### src/rtl/gate_vector_sequencer_if.sv
// Signal bundle between the gate-vector sequencer and its surroundings:
// run control, stimulus to the gates block, its responses and the result report.
interface gate_vector_sequencer_if #(
  parameter int CNT_W = 4
);
  logic             start;
  logic             abort;
  logic             t0;
  logic             t1;
  logic             t2;
  logic             a;
  logic             b;
  logic             c;
  logic [2:0]       vec_idx;
  logic             busy;
  logic             done;
  logic             pass;
  logic [CNT_W-1:0] err_count;
  logic [2:0]       first_err_vec;
  logic             first_err_valid;

  modport master (
    input  start, abort, t0, t1, t2,
    output a, b, c, vec_idx, busy, done, pass,
           err_count, first_err_vec, first_err_valid
  );

  modport slave (
    output start, abort, t0, t1, t2,
    input  a, b, c, vec_idx, busy, done, pass,
           err_count, first_err_vec, first_err_valid
  );
endinterface

### src/rtl/gate_vector_sequencer.sv
// Steps a,b,c through all eight combinations, holds each for HOLD_CYCLES,
// and checks the returned AND/OR/NOT outputs against the truth table.
module gate_vector_sequencer #(
  parameter int HOLD_CYCLES = 4,
  parameter int CNT_W       = 4
) (
  input logic                     clk,
  input logic                     rst,
  gate_vector_sequencer_if.master bus_io
);

  typedef enum logic [1:0] {
    S_IDLE = 2'd0,
    S_RUN  = 2'd1,
    S_DONE = 2'd2
  } state_t;

  localparam logic [7:0] HOLD_LAST = 8'(HOLD_CYCLES - 1);

  state_t           state_q, state_d;
  logic [2:0]       vec_q, vec_d;
  logic [7:0]       hold_q, hold_d;
  logic [2:0]       abc_q, abc_d;
  logic [CNT_W-1:0] err_q, err_d;
  logic [2:0]       fvec_q, fvec_d;
  logic             fvalid_q, fvalid_d;

  logic             sample;
  logic             mismatch;
  logic             busy_o;
  logic             done_o;

  // An abort on the sampling edge discards that vector's comparison.
  assign sample   = (state_q == S_RUN) && (hold_q == HOLD_LAST) && !bus_io.abort;
  assign mismatch = (bus_io.t0 != (abc_q[2] & abc_q[1])) ||
                    (bus_io.t1 != (abc_q[2] | abc_q[1])) ||
                    (bus_io.t2 != ~abc_q[0]);

  always_ff @(posedge clk or posedge rst) begin
    if (rst) begin
      state_q <= S_IDLE;
    end else begin
      state_q <= state_d;
    end
  end

  always_comb begin
    state_d = state_q;
    case (state_q)
      S_IDLE, S_DONE: begin
        if (bus_io.abort) begin
          state_d = S_IDLE;
        end else if (bus_io.start) begin
          state_d = S_RUN;
        end
      end
      S_RUN: begin
        if (bus_io.abort) begin
          state_d = S_IDLE;
        end else if (sample && (vec_q == 3'd7)) begin
          state_d = S_DONE;
        end
      end
      default: state_d = S_IDLE;
    endcase
  end

  always_comb begin
    busy_o = (state_q == S_RUN);
    done_o = (state_q == S_DONE);
  end

  always_comb begin
    vec_d    = vec_q;
    hold_d   = hold_q;
    err_d    = err_q;
    fvec_d   = fvec_q;
    fvalid_d = fvalid_q;
    case (state_q)
      S_RUN: begin
        if (bus_io.abort) begin
          vec_d  = 3'd0;
          hold_d = 8'd0;
        end else if (sample) begin
          hold_d = 8'd0;
          if (vec_q != 3'd7) begin
            vec_d = vec_q + 3'd1;
          end
          if (mismatch) begin
            if (err_q != {CNT_W{1'b1}}) begin
              err_d = err_q + 1'b1;
            end
            if (!fvalid_q) begin
              fvec_d   = vec_q;
              fvalid_d = 1'b1;
            end
          end
        end else begin
          hold_d = hold_q + 8'd1;
        end
      end
      default: begin
        if (bus_io.abort) begin
          vec_d  = 3'd0;
          hold_d = 8'd0;
        end else if (bus_io.start) begin
          vec_d    = 3'd0;
          hold_d   = 8'd0;
          err_d    = '0;
          fvec_d   = 3'd0;
          fvalid_d = 1'b0;
        end
      end
    endcase
    // Stimulus tracks the vector index only while running; zero elsewhere.
    abc_d = (state_d == S_RUN) ? vec_d : 3'd0;
  end

  always_ff @(posedge clk or posedge rst) begin
    if (rst) begin
      vec_q    <= 3'd0;
      hold_q   <= 8'd0;
      abc_q    <= 3'd0;
      err_q    <= '0;
      fvec_q   <= 3'd0;
      fvalid_q <= 1'b0;
    end else begin
      vec_q    <= vec_d;
      hold_q   <= hold_d;
      abc_q    <= abc_d;
      err_q    <= err_d;
      fvec_q   <= fvec_d;
      fvalid_q <= fvalid_d;
    end
  end

  assign bus_io.a               = abc_q[2];
  assign bus_io.b               = abc_q[1];
  assign bus_io.c               = abc_q[0];
  assign bus_io.vec_idx         = vec_q;
  assign bus_io.busy            = busy_o;
  assign bus_io.done            = done_o;
  assign bus_io.pass            = done_o && (err_q == '0);
  assign bus_io.err_count       = err_q;
  assign bus_io.first_err_vec   = fvec_q;
  assign bus_io.first_err_valid = fvalid_q;

endmodule
### src/flat_wrapper.sv
// flat-port wrapper written by rule: the top's interface ports become plain ports
module gate_vector_sequencer_flat 
#(
  parameter int HOLD_CYCLES = 4,
  parameter int CNT_W       = 4
)
  (clk, rst, bus_io_start, bus_io_abort, bus_io_t0, bus_io_t1, bus_io_t2, bus_io_a, bus_io_b, bus_io_c, bus_io_vec_idx, bus_io_busy, bus_io_done, bus_io_pass, bus_io_err_count, bus_io_first_err_vec, bus_io_first_err_valid);
  gate_vector_sequencer_if #(.CNT_W(CNT_W)) bus_io_i ();
  input logic clk;
  input logic rst;
  input wire logic [$bits(bus_io_i.start)-1:0] bus_io_start;
  input wire logic [$bits(bus_io_i.abort)-1:0] bus_io_abort;
  input wire logic [$bits(bus_io_i.t0)-1:0] bus_io_t0;
  input wire logic [$bits(bus_io_i.t1)-1:0] bus_io_t1;
  input wire logic [$bits(bus_io_i.t2)-1:0] bus_io_t2;
  output wire logic [$bits(bus_io_i.a)-1:0] bus_io_a;
  output wire logic [$bits(bus_io_i.b)-1:0] bus_io_b;
  output wire logic [$bits(bus_io_i.c)-1:0] bus_io_c;
  output wire logic [$bits(bus_io_i.vec_idx)-1:0] bus_io_vec_idx;
  output wire logic [$bits(bus_io_i.busy)-1:0] bus_io_busy;
  output wire logic [$bits(bus_io_i.done)-1:0] bus_io_done;
  output wire logic [$bits(bus_io_i.pass)-1:0] bus_io_pass;
  output wire logic [$bits(bus_io_i.err_count)-1:0] bus_io_err_count;
  output wire logic [$bits(bus_io_i.first_err_vec)-1:0] bus_io_first_err_vec;
  output wire logic [$bits(bus_io_i.first_err_valid)-1:0] bus_io_first_err_valid;
  assign bus_io_i.start = bus_io_start;
  assign bus_io_i.abort = bus_io_abort;
  assign bus_io_i.t0 = bus_io_t0;
  assign bus_io_i.t1 = bus_io_t1;
  assign bus_io_i.t2 = bus_io_t2;
  assign bus_io_a = bus_io_i.a;
  assign bus_io_b = bus_io_i.b;
  assign bus_io_c = bus_io_i.c;
  assign bus_io_vec_idx = bus_io_i.vec_idx;
  assign bus_io_busy = bus_io_i.busy;
  assign bus_io_done = bus_io_i.done;
  assign bus_io_pass = bus_io_i.pass;
  assign bus_io_err_count = bus_io_i.err_count;
  assign bus_io_first_err_vec = bus_io_i.first_err_vec;
  assign bus_io_first_err_valid = bus_io_i.first_err_valid;
  gate_vector_sequencer #(.HOLD_CYCLES(HOLD_CYCLES), .CNT_W(CNT_W)) u_core (.clk(clk), .rst(rst), .bus_io(bus_io_i));
endmodule
### config.mk
export PLATFORM = asap7
export DESIGN_NAME = gate_vector_sequencer_flat
export DESIGN_NICKNAME = d
export VERILOG_FILES = /design/src/rtl/gate_vector_sequencer_if.sv /design/src/rtl/gate_vector_sequencer.sv /design/src/flat_wrapper.sv
export SDC_FILE = /design/constraint.sdc
export NUM_CORES = 1
export LEC_CHECK = 0
export BUFFER_PORTS_ARGS = -buffer_cell BUFx2_ASAP7_75t_R
export CAP_MARGIN = 0
export CORE_AREA = 1 1 7.4 7.6
export CORNER = WC
export DETAILED_ROUTE_END_ITERATION = 10
export DIE_AREA = 0 0 8.4 8.6
export PLACE_DENSITY = 0.86
export SYNTH_ARGS = -nofsm -noshare
export SYNTH_HDL_FRONTEND = slang
export SYNTH_SLANG_ARGS = --single-unit
### constraint.sdc
# times in ps, capacitances in fF
create_clock -name clk -period 530 [get_ports clk]
set_clock_uncertainty 20 [all_clocks]
set_input_delay 106 -clock clk [delete_from_list [all_inputs] [get_ports clk]]
set_output_delay 106 -clock clk [all_outputs]
set_load 3 [all_outputs]
==> results of run 1 <==
[layout by cell type, fill, tap and decap left out, drive strengths merged, types with 5 or more instances in the layout]
cell,n
TIEHI,24
AND2,7
OR3,6
NOR2,5
AO21,9
AND3,15
NAND2,11
DFFASRHQN,24
BUF,29
INV,25
OA21,6
[registers in the layout, summed over array words and instances (netlist names)]
register	count
u_core.abc_q	3
u_core.bus_io.first_err_valid	1
u_core.state_q	2
u_core.bus_io.vec_idx	3
u_core.bus_io.first_err_vec	3
u_core.bus_io.err_count	4
u_core.hold_q	8
[cell type report]
cell class              instances  area [um^2]
fillers                       216         15.8
multi-input cells              96         10.5
flip-flops and latches         24         9.10
repair buffers                 25         1.82
well taps                      48         1.40
inverters                      25         1.15
tie cells                      24         1.05
clock buffers                   4        0.394
[kinds of logic (layout without fill, tap and decap cells)]
kind of cell              count (synthesis)  count (layout)  share of synthesized area [%]
xor gates and xnor gates                  5               5                           3.91
other                                     1              24                          0.206
buffers and inverters                    28              54                           7.35
AOI/OAI and AO/OA                        30              30                           16.8
and+or+nand+nor                          61              61                           28.8
DFF                                      24              24                           42.9
[power by group]
part           total [mW]  switching, mW  internal (mW)
Clock              0.0214         0.0119        0.00954
Combinational      0.0225         0.0128        0.00943
Sequential         0.0331        0.00298         0.0301
Total              0.0770         0.0277         0.0490
[metal layers]
metal	routed length, um	share of wire [%]
M3	192	52
M5	11	3.0
M6	0	0
M7	0	0
M2	126	34
M4	34	9.3
[path summary, 6_finish.rpt]
kind | start | to | slack, ps | cells past startpoint
max | u_core.state_q[1]$_DFF_PP0_ | bus_io_pass | 58 | 4
min | rst | u_core.bus_io.first_err_valid$_DFFE_PP0P_ | 27 | 2
min reg2reg | u_core.bus_io.vec_idx[1]$_DFF_PP0_ | u_core.bus_io.vec_idx[1]$_DFF_PP0_ | 81 | 1
max reg2reg | u_core.state_q[0]$_DFF_PP0_ | u_core.bus_io.err_count[1]$_DFFE_PP0P_ | 79 | 5
min in group clk | bus_io_abort | u_core.hold_q[1]$_DFFE_PP0P_ | 31 | 2
max in group asynchronous | rst | u_core.hold_q[5]$_DFFE_PP0P_ | 333 | 3
[per-stage QoR]
stage,power (mW),instance area [um^2],cells
3_3_place_gp,0.0564,25.0,241
4_1_cts,0.0779,25.4,246
6_report,0.0770,25.4,246
3_5_place_dp,0.0566,25.0,241
2_1_floorplan,0.0510,22.2,172
5_1_grt,0.0800,25.4,246
==> impl_metrics.ini, run 1 <==
[run_status]
outcome = complete, no violations

[floorplanning]
die_h_um = 8.60
ios = 24
initial_utilization_pct = 51.4
dieWidth_um = 8.40
rows = 24
core_um2 = 41.3
dieArea_um2 = 72.2

[cells_and_area]
diodes = 0
finish.utilization_pct = 61.6
synthToLayoutAreaGrowth_pct = 19.9
fin_nets = 206
drive_gt1_share_pct = 31.8

[global_routing]
grt.m3_usage_pct = 14.0
grt_usage_pct = 6.62
grt_pass1_vias = 1418
grt_pass1_wl_um = 612
grt.busiest_layer = M2
grt_use_m2_pct = 14.3
grt_start_max_net_pins = 17
overflow = 0
grtUsagem4_pct = 1.54

[clock_tree]
clk_pin_slew_worst_paths_ps = 61
htreeDepth = 1
cts_tree = built
numCtsBuffers = 3
hold_buffers = 0
clockRootBuffer = BUFx2
cts_setup_buffers = 1
cts.path.max_buffers = 2
postCtsResizedCells = 0
clock_latency_ps = 72
cts_sinks = 24

[worst_setup_path]
cp.arrival_ps = 346
slowest_stage = DFFASRHQNx1
slowest_delay_ps = 106
startpoint_type = register
cp.buffers_inverters = 2
cp_top_family = flip-flops
cp-end-kind = output port
crit_path_cell_trace = INVx1 -> AND2x2 -> AND5x1 -> BUFx2
path_max_fanout = 3
worstPathRequired_ps = 404
criticalPathCategory = register to output port

[logic_synthesis]
synth_ff_type = DFFASRHQNx1
syn_inst = 149
synth_common_cells = DFFASRHQNx1, INVx1, AND3x1, NAND2x1, AO21x1
yosys-top-cells-area = DFFASRHQNx1, AND3x1, INVx1
ys_seq_area_share_pct = 42.9
synth.cell_area_um2 = 21.2
synth.distinct_cells = 37
ys_async_sr_fraction_pct = 100
synth-seq-cells = 24
syn_avg_cell_area_um2 = 0.142
yosysMostFrequentCell = DFFASRHQNx1
yosys.area.top_type_share_pct = 42.9
ys_warn_count = 1
yosys.area.top_type = DFFASRHQNx1

[sta]
fin_crit_sh_pct = 89.0
tns_ps = 0
finalHoldViolCount = 0
finalWorstSetupSlack_ps = 58.5
fmax_ghz = 2.12
final-max-slew-violation-count = 0
fin_hold_ws_ps = 26.8
setup_viol = 0
finalCriticalPeriod_ps = 472
worst_pin_slew_ps = 115
rsz0062_at_grt = no
slew_headroom_pct = 64.2

[power_and_ir_drop]
p_per_area_nw_per_um2 = 3030
ir_worst_vdd_mv = 0.768
total_leakage_power_nw = 256

[routing]
routed_via_density = 6.00
wirelength_um = 366
firstDrtPassIters = 3
drc = 0
drtIter0Drc = 16
antenna_left = 0
wl_per_cell_um = 1.49
vias = 1475

[hold_path]
hp-class = input pin to asynchronous set/reset pin

[job]
maxCapViolations = 0

[placement]
place_ws_ps = 78.3
hpwlAfterDp_um = 296
gp_congestion = 0.543
portBuffers = 23
Power figures use the tool's default switching activity.
==> inputs of run 2 (changes only) <==
- CORE_AREA: 1 1 7.4 7.6 -> 1 1 7.3 7.5
- DIE_AREA: 0 0 8.4 8.6 -> 0 0 8.3 8.5
- PLACE_DENSITY: 0.86 -> 0.88
- clock period: 530 -> 465 ps (I/O delays scaled with it)
==> run 2 against run 1 <==
  * Total power grew 10%
  * Via count grew 6.4%
  * Cell area grew 1.7%
  * Register-to-register slack lost 58 ps
  * Cell count grew 2.4%
  * Hold slack lost 19 ps
  * Largest cell class unchanged
  * Largest power group unchanged
==> impl_metrics.ini, run 2 (same netlist as run 1, synthesis figures left out) <==
[sta]
fin_hold_ws_ps = 7.74
rsz0062_at_grt = yes
fin_crit_sh_pct = 99.3
final-max-slew-violation-count = 0
fmax_ghz = 2.17
worst_pin_slew_ps = 110
setup_viol = 0
tns_ps = 0
finalHoldViolCount = 0
finalCriticalPeriod_ps = 462
slew_headroom_pct = 65.5

[floorplanning]
dieArea_um2 = 70.6
rows = 23
ios = 24
die_h_um = 8.50
dieWidth_um = 8.30
initial_utilization_pct = 54.6
core_um2 = 38.9

[cells_and_area]
largest_reg_flops = 8
regMostFlops = u_core.hold_q
fillCellCount = 206
final_area_um2 = 25.9
seq_area_um2 = 9.10
diodes = 0
drive_gt1_share_pct = 34.5
fin_nets = 214
finish.utilization_pct = 66.5
multiInputGateArea_um2 = 10.5
final_common_cell = BUFx2
final_cell_mix = BUFx2, DFFASRHQNx1, TIEHIx1
synthToLayoutAreaGrowth_pct = 21.9

[worst_setup_path]
cp.depth = 4
path_max_fanout = 3
slowest_delay_ps = 113
startpoint_type = register
criticalPathCategory = register to output port
cp_top_family = flip-flops
cp.buffers_inverters = 2
cp-end-kind = output port
slowest_stage = DFFASRHQNx1
crit_path_cell_trace = INVx1 -> AND2x2 -> AND5x1 -> BUFx3
worstPathRequired_ps = 352
r2r_cells = 6
cp.arrival_ps = 349
reg2reg_slack_ps = 21

[power_and_ir_drop]
ir_worst_vdd_mv = 1.40
p_per_area_nw_per_um2 = 3270
power_uw = 84.8
total_leakage_power_nw = 267

[routing]
vias = 1570
routed_via_density = 6.23
drc = 0
wirelength_um = 401
antenna_left = 0
firstDrtPassIters = 3
wl_m2_um = 139
dr_wl_m3_um = 203
wl_m4_um = 46
drtIter0Drc = 24
wl_per_cell_um = 1.59

[clock_tree]
clock_latency_ps = 75
clockRootBuffer = BUFx2
cts_sinks = 24
cts_tree = built
hold_buffers = 0
numCtsBuffers = 3
cts.path.max_buffers = 2
clk_pin_slew_worst_paths_ps = 65
htreeDepth = 1

[job]
maxCapViolations = 0

[global_routing]
grt_usage_pct = 7.71
grt_pass1_wl_um = 680
grt_start_max_net_pins = 17
overflow = 0
grt_pass1_vias = 1436

[placement]
hpwlAfterDp_um = 318
dpl_cell_area_um2 = 25.1
portBuffers = 23
gp_congestion = 0.517

[hold_path]
hp-class = input pin to asynchronous set/reset pin

[run_status]
outcome = complete, no violations
[run 2: cell count changes in the layout (fill, tap and decap cells not counted)]
cell   delta
BUFx2     +7
BUFx3     +1
BUFx8     -1
INVx3     +1
[run 2: final timing paths]
| path | start | to |
|---|---|---|
| worst max-delay path | u_core.state_q[1]$_DFF_PP0_ | bus_io_pass |
| worst min-delay path | rst | u_core.bus_io.err_count[2]$_DFFE_PP0P_ |
| worst max register to register | u_core.state_q[0]$_DFF_PP0_ | u_core.hold_q[7]$_DFFE_PP0P_ |
| worst min register to register | u_core.bus_io.vec_idx[1]$_DFF_PP0_ | u_core.bus_io.vec_idx[1]$_DFF_PP0_ |
| max in group asynchronous | rst | u_core.abc_q[2]$_DFF_PP0_ |
| min in group clk | bus_io_abort | u_core.hold_q[1]$_DFFE_PP0P_ |
[run 2: cell type report]
cell class	count	area share, %
Inverter	25	4.45
Sequential cell	24	35.2
Tap cell	46	5.18
Clock inverter	1	0.282
Clock buffer	3	0.845
Timing Repair Buffer	33	9.35
Multi-Input combinational cell	96	40.7
Tie cell	24	4.06
[run 2: what timing repair did]
action	in CTS	in global routing
pin swaps	0	1
gates resized for setup	1	0
hold endpoints to repair	0	0
setup buffers	3	5
endpoints found under the setup margin	1	2
[run 2: worst register-to-register path: cells and delay by family, from the launching register on]
family | cells | stage delay [ps]
compound gates | 3 | 132
buf+inv | 2 | 74
flops | 1 | 128
simple gates | 1 | 67
[run 2: per-stage QoR]
step / std cells / worst slack, ps
final: 252 / 3.48
after detailed placement: 241 / 38.2
after global routing: 252 / -9.72
after CTS: 247 / 1.69
after global placement: 241 / 42.4
after floorplan: 172 / 53.2
[run 2: power breakdown]
| group | switching [mW] | internal (mW) | total (mW) |
|---|---|---|---|
| Clock | 0.0146 | 0.00601 | 0.0206 |
| Sequential | 0.00324 | 0.0343 | 0.0375 |
| Combinational | 0.0151 | 0.0112 | 0.0266 |
| Total | 0.0330 | 0.0515 | 0.0848 |
[run 2: metal layers]
layer / track usage (%) / part of all wire (%) / up-vias
M1: - / - / 597
M2: 17.8 / 35 / 849
M3: 15.8 / 51 / 110
M4: 1.91 / 11 / 14
M5: 2.18 / 2.7 / 0
M6: 0 / 0 / 0
M7: 0 / 0 / -
